File: config.mk
export PLATFORM = ihp-sg13g2
export DESIGN_NAME = imem_loader
export DESIGN_NICKNAME = d
export VERILOG_FILES = /design/src/rtl/loader_pkg.sv /design/src/rtl/byte_packer.sv /design/src/rtl/imem_loader.sv
export SDC_FILE = /design/constraint.sdc
export NUM_CORES = 1
export LEC_CHECK = 0
export BUFFER_PORTS_ARGS = -buffer_cell sg13g2_buf_2
export CORE_UTILIZATION = 50
export DETAILED_ROUTE_END_ITERATION = 7
export MAX_ROUTING_LAYER = Metal4
export PLACE_DENSITY = 0.87
export SYNTH_ARGS = -nofsm -noshare
export SYNTH_HDL_FRONTEND = slang
export SYNTH_SLANG_ARGS = --single-unit
File: constraint.sdc
create_clock -name clk -period 1.5 [get_ports clk]
set_input_delay 0.15 -clock clk [delete_from_list [all_inputs] [get_ports clk]]
set_output_delay 0.15 -clock clk [all_outputs]
set_load 0.03 [all_outputs]
File: src/rtl/loader_pkg.sv
// Shared constants and FSM encoding for the instruction-memory boot loader.
package loader_pkg;

  localparam int unsigned BYTES_PER_WORD = 4;
  localparam int unsigned WORD_W         = 32;

  localparam logic [2:0] ST_IDLE  = 3'd0;
  localparam logic [2:0] ST_RECV  = 3'd1;
  localparam logic [2:0] ST_WRITE = 3'd2;
  localparam logic [2:0] ST_DONE  = 3'd3;
  localparam logic [2:0] ST_ERR   = 3'd4;

  typedef enum logic [2:0] {
    StIdle  = ST_IDLE,
    StRecv  = ST_RECV,
    StWrite = ST_WRITE,
    StDone  = ST_DONE,
    StErr   = ST_ERR
  } state_e;

endpackage

File: src/rtl/byte_packer.sv
// MSB-first byte-to-word shift buffer with a wrapping byte-lane counter.
module byte_packer
  import loader_pkg::*;
(
  input  logic              clk,
  input  logic              clr,
  input  logic              push,
  input  logic              clear,
  input  logic [7:0]        din,
  output logic [WORD_W-1:0] word,
  output logic              full
);

  localparam int unsigned CNT_W = $clog2(BYTES_PER_WORD);

  logic [WORD_W-1:0] buf_q;
  logic [CNT_W-1:0]  cnt_q;

  always_ff @(posedge clk or posedge clr) begin
    if (clr) begin
      buf_q <= '0;
      cnt_q <= '0;
    end else if (clear) begin
      buf_q <= '0;
      cnt_q <= '0;
    end else if (push) begin
      buf_q <= {buf_q[WORD_W-9:0], din};
      // Counter wraps to 0 on the last lane so the next word starts clean.
      cnt_q <= cnt_q + CNT_W'(1);
    end
  end

  assign word = buf_q;
  // Asserted while waiting for the final byte of a word.
  assign full = (cnt_q == CNT_W'(BYTES_PER_WORD - 1));

endmodule

File: src/rtl/imem_loader.sv
// Boot-time instruction-memory writer: packs a byte stream into words and holds
// the CPU until the whole program is in memory.
module imem_loader
  import loader_pkg::*;
#(
  parameter int unsigned ADDR_W  = 8,
  parameter int unsigned TIMEOUT = 1000
) (
  input  logic              clk,
  input  logic              clr,
  input  logic              start,
  input  logic [ADDR_W:0]   len,
  input  logic              s_valid,
  input  logic [7:0]        s_data,
  output logic              s_ready,
  output logic              mem_we,
  output logic [ADDR_W-1:0] mem_addr,
  output logic [WORD_W-1:0] mem_wdata,
  output logic              cpu_hold,
  output logic              busy,
  output logic              done,
  output logic              err
);

  localparam int unsigned LEN_W  = ADDR_W + 1;
  localparam int unsigned IDLE_W = $clog2(TIMEOUT + 1);
  localparam logic [LEN_W-1:0] MAX_LEN = {1'b1, {ADDR_W{1'b0}}};

  state_e            state_q, state_d;
  logic [LEN_W-1:0]  len_q, word_cnt_q, len_clamped;
  logic [IDLE_W-1:0] idle_q;
  logic              accept, start_ok, pk_full;
  logic [WORD_W-1:0] pk_word;

  assign len_clamped = (len > MAX_LEN) ? MAX_LEN : len;
  assign accept      = s_valid && s_ready;
  assign start_ok    = start && (state_q == StIdle || state_q == StDone || state_q == StErr);

  byte_packer u_packer (
    .clk   (clk),
    .clr   (clr),
    .push  (accept),
    .clear (start_ok),
    .din   (s_data),
    .word  (pk_word),
    .full  (pk_full)
  );

  always_comb begin
    state_d = state_q;
    case (state_q)
      StIdle, StDone, StErr: begin
        if (start) state_d = (len_clamped == '0) ? StDone : StRecv;
      end
      StRecv: begin
        if (accept && pk_full) begin
          state_d = StWrite;
        end else if (!accept && idle_q == IDLE_W'(TIMEOUT - 1)) begin
          state_d = StErr;
        end
      end
      StWrite: begin
        state_d = (word_cnt_q + LEN_W'(1) == len_q) ? StDone : StRecv;
      end
      default: state_d = StIdle;
    endcase
  end

  always_ff @(posedge clk or posedge clr) begin
    if (clr) begin
      state_q    <= StIdle;
      len_q      <= '0;
      word_cnt_q <= '0;
      idle_q     <= '0;
    end else begin
      state_q <= state_d;
      if (start_ok) begin
        len_q      <= len_clamped;
        word_cnt_q <= '0;
        idle_q     <= '0;
      end else if (state_q == StRecv) begin
        idle_q <= accept ? '0 : idle_q + IDLE_W'(1);
      end else if (state_q == StWrite) begin
        word_cnt_q <= word_cnt_q + LEN_W'(1);
      end
    end
  end

  // Low bits of the word counter are the write address; the clamp keeps it below 2^ADDR_W.
  assign mem_addr  = word_cnt_q[ADDR_W-1:0];
  assign mem_wdata = pk_word;
  assign s_ready   = (state_q == StRecv);
  assign mem_we    = (state_q == StWrite);
  assign busy      = (state_q == StRecv) || (state_q == StWrite);
  assign done      = (state_q == StDone);
  assign err       = (state_q == StErr);
  assign cpu_hold  = (state_q != StDone);

endmodule

### After elaboration in Yosys (flattened, before gate mapping)

Index checks and enable logic that the tools add are counted.

| word-level totals | value |
|---|---|
| register bits | 65 |
| input port bits | 21 |
| logic and storage cells | 54 |
| output and inout port bits | 46 |

| operators by class | value |
|---|---|
| equality and inequality tests | 11 |
| reduce and logical (&&, ||, !) cells | 16 |
| $add $sub $neg | 3 |
| magnitude comparators | 1 |
| mux-type cells | 17 |

Operators by type and width:

| operator | count |
|---|---|
| 32-bit two-way mux | 2 |
| 9-bit two-way mux | 4 |
| 10-bit two-way mux | 3 |
| 10-bit by 1-bit adder with 10-bit output, second input constant | 1 |
| 10-bit == test, second input constant | 1 |
| 9-bit by 1-bit adder with 9-bit output, second input constant | 1 |
| 9-bit == test | 1 |
| 9-bit > comparator, second input constant | 1 |
| 9-bit zero test | 1 |
| 3-bit two-way mux | 3 |
| 3-bit one-hot mux with 3 select lines | 1 |
| 2-bit two-way mux | 4 |
| 3-bit by 2-bit == test with 1-bit output, second input constant | 2 |
| 2-bit nonzero test | 3 |
| 1-bit logical AND | 4 |
| 2-bit AND reduction | 2 |
| 3-bit by 1-bit == test with 1-bit output, second input constant | 1 |
| 3-bit == test, second input constant | 1 |
| 3-bit zero test | 1 |
| 1-bit logical OR | 3 |
| 3-bit by 1-bit inequality test with 1-bit output, second input constant | 1 |
| 3-bit by 2-bit inequality test with 1-bit output, second input constant | 1 |
| 3-bit OR reduction | 1 |
| 2-bit by 1-bit adder with 2-bit output, second input constant | 1 |
| other kinds (4) | 4 |

### Depth between registers and ports, before layout

Gate-level depths: netlist of the first run.

| logic depth | value |
|---|---|
| depth after elaboration | 7 |
| mapped depth | 8 |
| mapped depth without buffers | 6 |

### Hierarchy

A second synthesis of the first run with hierarchy kept.

| unflattened totals | value |
|---|---|
| cells, all modules | 360 |
| area, all modules | 6121.7 µm² |

By module, submodules not included:

| module | area each (µm²) | cells an instance | instances | seq. area each (µm²) |
|---|---|---|---|---|
| imem_loader | 3305.8 | 211 | 1 | 1518.7 |
| byte_packer | 2815.9 | 149 | 1 | 1665.6 |

### Worst setup path before layout of the first run

OpenSTA, ideal clock, no wires.

| timing path | value |
|---|---|
| path kind | register to register |
| start point | register state_q[0] |
| end point | register state_q[1] |
| required time | 1381 ps |
| slack | 170 ps |
| stages on the path, launching flop included | 8 |
| clock period less this slack | 1330 ps |
| path buffers | 1 |
| setup time | 119 ps |
| arrival time | 1211 ps |
| cell sequence | dfrbpq_1 buf_4 nand3b_1 o21ai_1 nand2b_1 o21ai_1 mux2_1 a21o_1 |

| between the ends | value |
|---|---|
| word-level cells in the longest chain between the ends | 6 |
| elaborated cells on any way between the ends | 15 |
| those cells by class | eq/ne (6); mux (2); reduce/logical (7) |

Ends and longest elaborated chain:

| item | line | text |
|---|---|---|
| start, declared | imem_loader.sv:29 | `state_e state_q, state_d;` |
| start signal, assigned | imem_loader.sv:71 | `state_q <= StIdle;` |
| start signal, assigned | imem_loader.sv:76 | `state_q <= state_d;` |
| 3-bit by 1-bit == test with 1-bit output | imem_loader.sv:51, imem_loader.sv:92 |  |
| 1-bit logical AND | imem_loader.sv:36 | `assign accept = s_valid && s_ready;` |
| 1-bit zero test | imem_loader.sv:58 | `end else if (!accept && idle_q == IDLE_W'(TIMEOUT - 1)) begin` |
| 1-bit logical AND | imem_loader.sv:58 |  |
| 3-bit by 1-bit inequality test with 1-bit output (no source line) | - |  |
| 2-bit AND reduction (no source line) | - |  |

Several ways; a longest one is shown, not always the timed one.
A chain may end at the register's enable or synchronous reset.

### Worst setup path after layout of the first run

| timing path | value |
|---|---|
| start point | register state_q[1] |
| end point | output mem_we |

| between the ends | value |
|---|---|
| word-level cells in the longest chain between the ends | 1 |

Ends and longest elaborated chain:

| item | line | text |
|---|---|---|
| 3-bit by 2-bit == test with 1-bit output | imem_loader.sv:93 | `assign mem_we = (state_q == StWrite);` |
| end, declared | imem_loader.sv:16 | `output logic mem_we,` |

No other way between the ends.

==> results.yml, run 1 <==
timing:
  maxSlewHeadroom: 0.8879
  drv_fanout: 1
  skew_ns: 0.006581
  worst_slew_pin_slew_ns: 0.2810
  period_needed_ns: 1.375
  worst_slack_ns: 0.1250
  fmax_mhz: 727.3
  finalHoldViolations: 0
  rsz0062_at_grt: "false"
  slew_violations: 0
  period_share: 0.9167
  setup_viol: 0
  setup_tns_ns: 0
run:
  drv_cap: 0
setup_path:
  crit_top_cell: "buf_2"
  cpMaxStageDelayCell: "dfrbpq_2"
  path_class: "register to output pin"
  r2r_setup_slack_ns: 0.20
  crit-reg2reg-launch: "word_cnt_q[3]$_DFFE_PP0P_"
  cp.arrival_ns: 1.22
  crit_chain: "buf_4 -> nor2b_2 -> nand2b_1 -> inv_2 -> buf_2 -> buf_2"
  setup.worst_path.end_class: "output pin"
  slowest_delay_ns: 0.22
  timing.rr.end: "state_q[1]$_DFFE_PP0P_"
  r2r_cells: 6
  crit_fanout: 8
  cp.required_ns: 1.35
  crit_path_start_kind: "register"
layout:
  drive_gt1_frac: 0.2008
  fin_nets: 506
  stdcell_count: 498
  antenna_cells: 0
  syn_to_final_growth_pct: 21.72
power:
  total_power_w: 0.006030
  comb_power_share: 0.243
  seq_power_share: 0.531
  power_switching_w: 0.001695
  power_frac_clock: 0.226
  power.internal_w: 0.004335
  vdd_drop_max_uv: 9406
  switching_share: 0.2811
  p_leak_nw: 310.4
  p_per_area_nw_per_um2: 824.6
clock_network:
  cts.sinks: 65
  tritoncts: "done"
  path_clk_slew_ns: 0.03
  cts_setup_buffers: 0
  clk_latency_ns: 0.33
  htree_levels: 4
  cts_max_path_buffers: 2
  ctsRootBufferMaster: "buf_4"
  cts_buffers: 17
hold_path:
  hp-class: "input pin to register"
  min_delay_path_depth: 3
  hold_path_end: "len_q[0]$_DFFE_PP0P_"
  worstHoldStart: "len[0]"
die:
  core-area_um2: 11530
  io_pins: 67
  rows: 28
  dieHeight_um: 144.6
  die_w_um: 144.6
  dieArea_um2: 20910
  initial_utilization: 0.5209
  nWellTaps: 0
logic_synthesis:
  synthFlopType: "dfrbpq_1"
  yosys_warnings: 1
  synth.distinct_cells: 36
  yosysMostFrequentCell: "nand2_1"
  syn-num-nets: 396
  synth_area_um2: 6007
  yosys-top-cells-count: "nand2_1, dfrbpq_1, a21oi_1"
  syn_inst: 375
  syn_area_per_cell_um2: 16.02
  yosysTopAreaCell: "dfrbpq_1"
  synth_area_leaders: "dfrbpq_1, nand2_1, a21oi_1"
  synth-seq-cells: 65
  ys_seq_area_frac: 0.5301
  synth_top_area_frac: 0.5301
global_route:
  grt_overflow: 0
  antenna_found_initial: 0
  grt_pass1_vias: 3095
  grt_first_pass_wirelength_um: 20270
  grt_max_degree: 17
  grt_use_total: 0.1165
placement:
  dpl.cell_count: 456
  place_worst_setup_slack_ns: 0.2171
  gp_congestion: 0.6440
  dp_hpwl_um: 9341
  port_buffers: 66
routing:
  drt-total-wl_um: 12360
  drtAntennaViolNets: 0
  drt_iter0_markers: 296
  post-route-drc-count: 0
  post_drt_wl_per_cell_um: 24.81
  vias: 3012
  via_per_inst: 6.048
  first_pass_iters: 4
run_status:
  violations: "max-fanout violations"
  status: "finished, violations left"
layout make-up:
class / count / area (um2)
clock inverters: 15 / 81.65
clock buffers: 17 / 391.9
flip-flops and latches: 65 / 3186
inverters: 9 / 50.80
multi-input cells: 277 / 2538
fillers: 584 / 4220
repair buffers: 115 / 1063
repair_timing:
item	4_1_cts	5_1_grt
setup endpoints to repair	2	2
hold buffers	10	0
hold endpoints to repair	10	0
gates resized for setup	3	3
metal layers:
metal	global-route usage	vias to the layer above	wire, um
Metal5	-	-	0
Metal1	-	1540	-
Metal2	0.2252	1382	6664
Metal4	0.002182	0	534
Metal3	0.1206	90	5159
logic make-up (layout without fill, tap and decap cells):
kind of cell / after synthesis / in the layout / share of synthesized area
and+or+nand+nor: 175 / 175 / 0.2413
AOI/OAI and AO/OA: 83 / 83 / 0.1320
DFF: 65 / 65 / 0.5301
buffers and inverters: 33 / 156 / 0.04802
xor gates and xnor gates: 15 / 15 / 0.03624
muxes: 4 / 4 / 0.01238
worst max-delay path: cells and delay by family, from the launching register on:
family / cells / cell delay (ns)
AND/OR/NAND/NOR: 2 / 0.23
buffers and inverters: 4 / 0.45
flip-flops: 1 / 0.22
flip-flops by register name, indices dropped and copies added (netlist names):
register,count
u_packer.cnt_q,2
word_cnt_q,9
len_q,9
state_q,3
idle_q,10
u_packer.word,32
per-stage QoR:
step	hold slack (ns)	instance area, um2	util
floorplan	0.2527	6007	-
CTS	0.01037	7301	0.6331
global route	0.001850	7312	0.6340
global placement	0.2826	6659	0.5774
finish	0.01666	7312	0.6340
detailed placement	0.2959	6659	0.5774
layout by cell type (no fill, tap or decap), drive strengths merged:
cell / count
dfrbpq: 65
a22oi: 4
a21o: 3
a221oi: 3
nand2: 93
nor4: 4
and2: 5
nand2b: 22
mux2: 4
nor2b: 4
inv: 24
nand3: 8
nor3: 7
and3: 1
nand3b: 2
and4: 3
a21oi: 41
xnor2: 6
nor2: 20
dlygate4sd3: 10
or2: 1
o21ai: 32
or3: 1
buf: 122
xor2: 9
nand4: 4
worst max path at each step:
| stage | from | to | slack [ns] |
|---|---|---|---|
| 2_1_floorplan | clr | idle_q[0]$_DFFE_PP0P_ | 0.005 |
| 3_3_place_gp | state_q[1]$_DFFE_PP0P_ | state_q[1]$_DFFE_PP0P_ | 0.26 |
| 3_5_place_dp | word_cnt_q[0]$_DFFE_PP0P_ | state_q[1]$_DFFE_PP0P_ | 0.22 |
| 4_1_cts | state_q[1]$_DFFE_PP0P_ | mem_we | 0.02 |
| 5_1_grt | state_q[1]$_DFFE_PP0P_ | mem_we | 0.02 |
| 6_report | state_q[1]$_DFFE_PP0P_ | mem_we | 0.13 |
power groups by stage:
| stage | combinational [W] | sequential [W] | clock (W) |
|---|---|---|---|
| finish | 0.00147 | 0.00320 | 0.00136 |
| global route | 0.00162 | 0.00325 | 0.00148 |
| CTS | 0.00147 | 0.00320 | 0.00137 |
| detailed placement | 0.00144 | 0.00322 | 0 |
| global placement | 0.00140 | 0.00320 | 0 |
| floorplan | 0.000786 | 0.00337 | 0 |
(Power assumes the default switching activity.)
==> run 2, diff against run 1 <==
--- a/config.mk
+++ b/config.mk
@@ -6,10 +6,13 @@
 export NUM_CORES = 1
 export LEC_CHECK = 0
 export BUFFER_PORTS_ARGS = -buffer_cell sg13g2_buf_2
+export CORE_MARGIN = 20
 export CORE_UTILIZATION = 50
 export DETAILED_ROUTE_END_ITERATION = 7
 export MAX_ROUTING_LAYER = Metal4
 export PLACE_DENSITY = 0.87
+export RECOVER_POWER = 25
+export SLEW_MARGIN = 5
 export SYNTH_ARGS = -nofsm -noshare
 export SYNTH_HDL_FRONTEND = slang
 export SYNTH_SLANG_ARGS = --single-unit
==> run 2 against run 1 <==
Net effect:
- the run still ends with max-fanout violations unresolved
- register-to-register slack worse by 0.096 ns
- global-route usage down 1.1 points
- clock skew down 0.0036 ns
- worst hold slack better by 0.0076 ns
- via count up 1.2%
- critical path depth up 1
- combinational power about the same
- core utilization down 0.17 points
- critical endpoint is now u_packer.word[8]$_DFFE_PP0P_
==> results.yml, run 2 (synthesis gave the netlist of run 1 again) <==
power:
  total_power_w: 0.006027
  p_leak_nw: 314.9
  vdd_drop_max_uv: 19240
  p_per_area_nw_per_um2: 822.8
clock_network:
  tritoncts: "done"
  path_clk_slew_ns: 0.03
  ctsRootBufferMaster: "buf_4"
  cts.sinks: 65
  cts_max_path_buffers: 2
  cts_setup_buffers: 0
  clk_latency_ns: 0.33
  cts_buffers: 17
  htree_levels: 4
timing:
  skew_ns: 0.002992
  setup_tns_ns: 0
  worst_slew_pin_slew_ns: 0.3185
  slew_violations: 0
  maxSlewHeadroom: 0.8730
  worst_slack_ns: 0.1044
  drv_fanout: 1
  period_needed_ns: 1.396
  finalHoldViolations: 0
  rsz0062_at_grt: "false"
  period_share: 0.9304
  setup_viol: 0
  fmax_mhz: 716.5
setup_path:
  crit_fanout: 8
  path_class: "register to register"
  cp.arrival_ns: 1.60
  setup.worst_path.end_class: "register"
  cpMaxStageDelayCell: "dfrbpq_1"
  crit_chain: "buf_1 -> nor2_2 -> nand2_1 -> buf_1 -> buf_1 -> nand2_1 -> a21oi_1"
  cp.required_ns: 1.70
  slowest_delay_ns: 0.25
  crit_buf_inv: 3
  crit_top_cell: "buf_1"
  crit_path_start_kind: "register"
  critPathTopFamily: "buffers and inverters"
placement:
  gp_congestion: 0.6403
  port_buffers: 66
  place_worst_setup_slack_ns: 0.2082
  dp_hpwl_um: 9163
die:
  rows: 28
  dieArea_um2: 22380
  io_pins: 67
  dieHeight_um: 149.6
  nWellTaps: 0
  core-area_um2: 11580
  die_w_um: 149.6
  initial_utilization: 0.5186
routing:
  post_drt_wl_per_cell_um: 24.56
  vias: 3047
  via_per_inst: 6.106
  drt_iter0_markers: 198
  post-route-drc-count: 0
  wl_metal4_um: 493
  first_pass_iters: 4
  wl_metal3_um: 4717
  drt-metal2-wl_um: 7043
  drtAntennaViolNets: 0
  drt-total-wl_um: 12250
global_route:
  antenna_found_initial: 0
  grt_pass1_vias: 2931
  grt_first_pass_wirelength_um: 19070
  grt_max_degree: 17
  grt_use_total: 0.1055
  grt_overflow: 0
layout:
  syn_to_final_growth_pct: 21.93
  multi_input_area_um2: 2535
  fin_nets: 507
  largest_reg_flops: 32
  mostFrequentLayoutCell: "nand2_1"
  drive_gt1_frac: 0.1844
  antenna_cells: 0
  seqCellArea_um2: 3184
  final_cell_mix: "nand2_1, buf_2, dfrbpq_1"
  fill_cells: 569
run:
  drv_cap: 0
hold_path:
  hp-class: "input pin to register"
run_status:
  violations: "max-fanout violations"
  status: "finished, violations left"
run 2: cell types whose count changed in the layout (fill, tap and decap cells not counted), sizes merged:
cell	before	now
dlygate4sd3	10	13
buf	122	120
run 2: final timing paths:
| check | from | slack [ns] | to | cells past startpoint |
|---|---|---|---|---|
| setup / recovery | state_q[1]$_DFFE_PP0P_ | 0.10 | u_packer.word[8]$_DFFE_PP0P_ | 7 |
| hold / removal | len[4] | 0.02 | len_q[4]$_DFFE_PP0P_ | 3 |
| setup reg to reg | state_q[1]$_DFFE_PP0P_ | 0.10 | u_packer.word[8]$_DFFE_PP0P_ | 7 |
| hold reg to reg | u_packer.word[29]$_DFFE_PP0P_ | 0.30 | u_packer.word[29]$_DFFE_PP0P_ | 2 |
| max in group asynchronous | clr | 0.58 | len_q[4]$_DFFE_PP0P_ | 5 |
| min in group asynchronous | clr | 0.18 | u_packer.word[26]$_DFFE_PP0P_ | 2 |
run 2: final cells by class:
cell class	count	area share
clock buffers	17	0.05351
clock inverters	15	0.01115
inverters	9	0.006936
multi-input cells	277	0.3460
flip-flops and latches	65	0.4347
repair buffers	116	0.1476
run 2: report_power, final:
| part | switching, W | internal (W) |
|---|---|---|
| clock | 0.000512 | 0.000832 |
| combinational | 0.000937 | 0.000549 |
| sequential | 0.000245 | 0.00295 |
run 2: metal layers:
metal   part of all wire  GRT usage  vias to the layer above
Metal5                 0          -                        -
Metal2              0.57     0.2090                     1397
Metal1                 -          -                     1550
Metal3              0.38     0.1058                      100
Metal4             0.040   0.001674                        0
run 2: repair_timing:
item,in CTS,in global routing
hold buffers,12,1
endpoints found under the setup margin,0,1
resized for setup,0,1
hold endpoints to repair,12,1
run 2: tightest hold or removal path, stage by stage:
cell	delay, ns
buf_2	0.06
nand2b_1	0.04
o21ai_1	0.06
run 2: per-stage QoR:
stage | instance area [um2] | utilization | instances | hold slack (ns)
5_1_grt | 7325 | 0.6324 | 499 | 0.003981
3_5_place_dp | 6682 | 0.5769 | 454 | 0.2957
2_1_floorplan | 6007 | - | 375 | 0.2527
4_1_cts | 7352 | 0.6347 | 498 | 0.01037
3_3_place_gp | 6682 | 0.5769 | 454 | 0.2887
6_report | 7325 | 0.6324 | 499 | 0.02424
==> run 3, diff against run 2 <==
--- a/config.mk
+++ b/config.mk
@@ -5,14 +5,14 @@
 export SDC_FILE = /design/constraint.sdc
 export NUM_CORES = 1
 export LEC_CHECK = 0
-export BUFFER_PORTS_ARGS = -buffer_cell sg13g2_buf_2
+export BUFFER_PORTS_ARGS = -buffer_cell sg13g2_buf_4
 export CORE_MARGIN = 20
 export CORE_UTILIZATION = 50
 export DETAILED_ROUTE_END_ITERATION = 7
 export MAX_ROUTING_LAYER = Metal4
 export PLACE_DENSITY = 0.87
 export RECOVER_POWER = 25
-export SLEW_MARGIN = 5
+export SLEW_MARGIN = 30
 export SYNTH_ARGS = -nofsm -noshare
 export SYNTH_HDL_FRONTEND = slang
 export SYNTH_SLANG_ARGS = --single-unit
==> run 3 against run 2 <==
Net effect:
- largest cell class unchanged
- combinational power up 9%
- first-iteration DRC count up 18%
- the flow still finishes with violations (max-fanout violations)
- final cell count up 1.0%
- critical path depth down 1
==> results.yml, run 3 (synthesis gave the netlist of run 1 again) <==
layout:
  stdcell_count: 504
  drive_gt1_frac: 0.1885
  fin_nets: 512
  antenna_cells: 0
  final_cell_mix: "nand2_1, buf_4, dfrbpq_1"
  mostFrequentLayoutCell: "nand2_1"
  fill_cells: 524
  final_core_util: 0.6701
  syn_to_final_growth_pct: 29.21
  largest_reg_flops: 32
run_status:
  violations: "max-fanout violations"
  status: "finished, violations left"
routing:
  drtAntennaViolNets: 0
  first_pass_iters: 4
  post-route-drc-count: 0
  wl_metal3_um: 4730
  wl_metal4_um: 416
  post_drt_wl_per_cell_um: 24.75
  drt-metal2-wl_um: 7327
  drt_iter0_markers: 234
  vias: 3049
  via_per_inst: 6.050
  drt-total-wl_um: 12480
setup_path:
  cp.arrival_ns: 1.26
  setup.worst_path.end_class: "output pin"
  path_class: "register to output pin"
  crit_path_start_kind: "register"
  crit_fanout: 8
  cp.required_ns: 1.35
global_route:
  grt_overflow: 0
  grt_first_pass_wirelength_um: 19390
  grt_max_degree: 17
  antenna_found_initial: 0
  grt_pass1_vias: 2939
  grt_use_total: 0.1076
power:
  p_leak_nw: 302.5
  p_per_area_nw_per_um2: 797.5
  vdd_drop_max_uv: 12340
timing:
  maxSlewHeadroom: 0.8892
  slew_violations: 0
  drv_fanout: 1
  rsz0062_at_grt: "false"
  period_needed_ns: 1.413
  skew_ns: 0.003599
  worst_slew_pin_slew_ns: 0.2779
  setup_tns_ns: 0
  fmax_mhz: 707.9
  worst_slack_ns: 0.08737
  holdWs_ns: 0.04401
  setup_viol: 0
  finalHoldViolations: 0
  period_share: 0.9418
die:
  core-area_um2: 11580
  initial_utilization: 0.5186
  die_w_um: 149.6
  nWellTaps: 0
  io_pins: 67
  dieHeight_um: 149.6
  dieArea_um2: 22380
  rows: 28
clock_network:
  clk_latency_ns: 0.33
  htree_levels: 4
  cts.sinks: 65
  tritoncts: "done"
  ctsRootBufferMaster: "buf_4"
  cts_buffers: 17
  cts_max_path_buffers: 2
  path_clk_slew_ns: 0.03
placement:
  place_worst_setup_slack_ns: 0.1666
  gp_congestion: 0.6412
  dp_hpwl_um: 9347
  port_buffers: 66
  dpl.cell_count: 456
hold_path:
  hp-class: "input pin to register"
run:
  drv_cap: 0
## run 3: changes by cell type in the layout (fill, tap and decap cells not counted), sizes merged
cell	previous run	this run
dlygate4sd2	0	1
buf	120	121
dlygate4sd3	13	16
## run 3: cell type report
cell class / count / area (um2) / share of cell area
clock buffers: 17 / 391.9 / 0.05049
clock inverters: 15 / 81.65 / 0.01052
repair buffers: 121 / 1515 / 0.1952
multi-input cells: 277 / 2538 / 0.3270
inverters: 9 / 50.80 / 0.006545
flip-flops and latches: 65 / 3184 / 0.4102
## run 3: final timing paths
check                                       startpoint                            end  slack [ns]  cells past startpoint
max in group asynchronous                          clr           len_q[3]$_DFFE_PP0P_        0.74                      4
worst min-delay path                            len[8]           len_q[7]$_DFFE_PP0P_        0.04                      3
worst min register to register    len_q[5]$_DFFE_PP0P_           len_q[5]$_DFFE_PP0P_        0.30                      2
min in group asynchronous                          clr  u_packer.word[29]$_DFFE_PP0P_        0.33                      2
worst max-delay path            state_q[1]$_DFFE_PP0P_                           busy        0.09                      6
worst max register to register  state_q[0]$_DFFE_PP0P_  u_packer.word[14]$_DFFE_PP0P_        0.14                      8
## run 3: where the power goes
| group | switching, W | internal, W |
|---|---|---|
| Sequential | 0.000263 | 0.00295 |
| Clock | 0.000524 | 0.000833 |
| Combinational | 0.000933 | 0.000686 |
## run 3: through the flow
stage / total power (W) / area (um2)
after global routing: 0.006456 / 7762
after detailed placement: 0.004812 / 7014
final: 0.006190 / 7762
after floorplan: 0.004153 / 6007
after CTS: 0.006186 / 7673
after global placement: 0.004744 / 7014
## run 3: critical path, cell delays in order, from the launching register on
cell and delay [ns]:
dfrbpq_1 0.22, buf_4 0.14, nor2b_2 0.14, nand2b_1 0.10
buf_2 0.14, nand2b_1 0.07, buf_4 0.12
## run 3: routing by layer
layer,share of wire,up-vias,GRT usage
Metal1,-,1560,-
Metal2,0.59,1400,0.2188
Metal3,0.38,89,0.1039
Metal4,0.033,0,0.001255
Metal5,0,-,-
## run 3: timing repair
action | 4_1_cts | 5_1_grt
hold buffers | 11 | 5
resized for setup | 2 | 3
setup buffers | 0 | 0
hold endpoints to repair | 11 | 5
endpoints found under the setup margin | 2 | 2
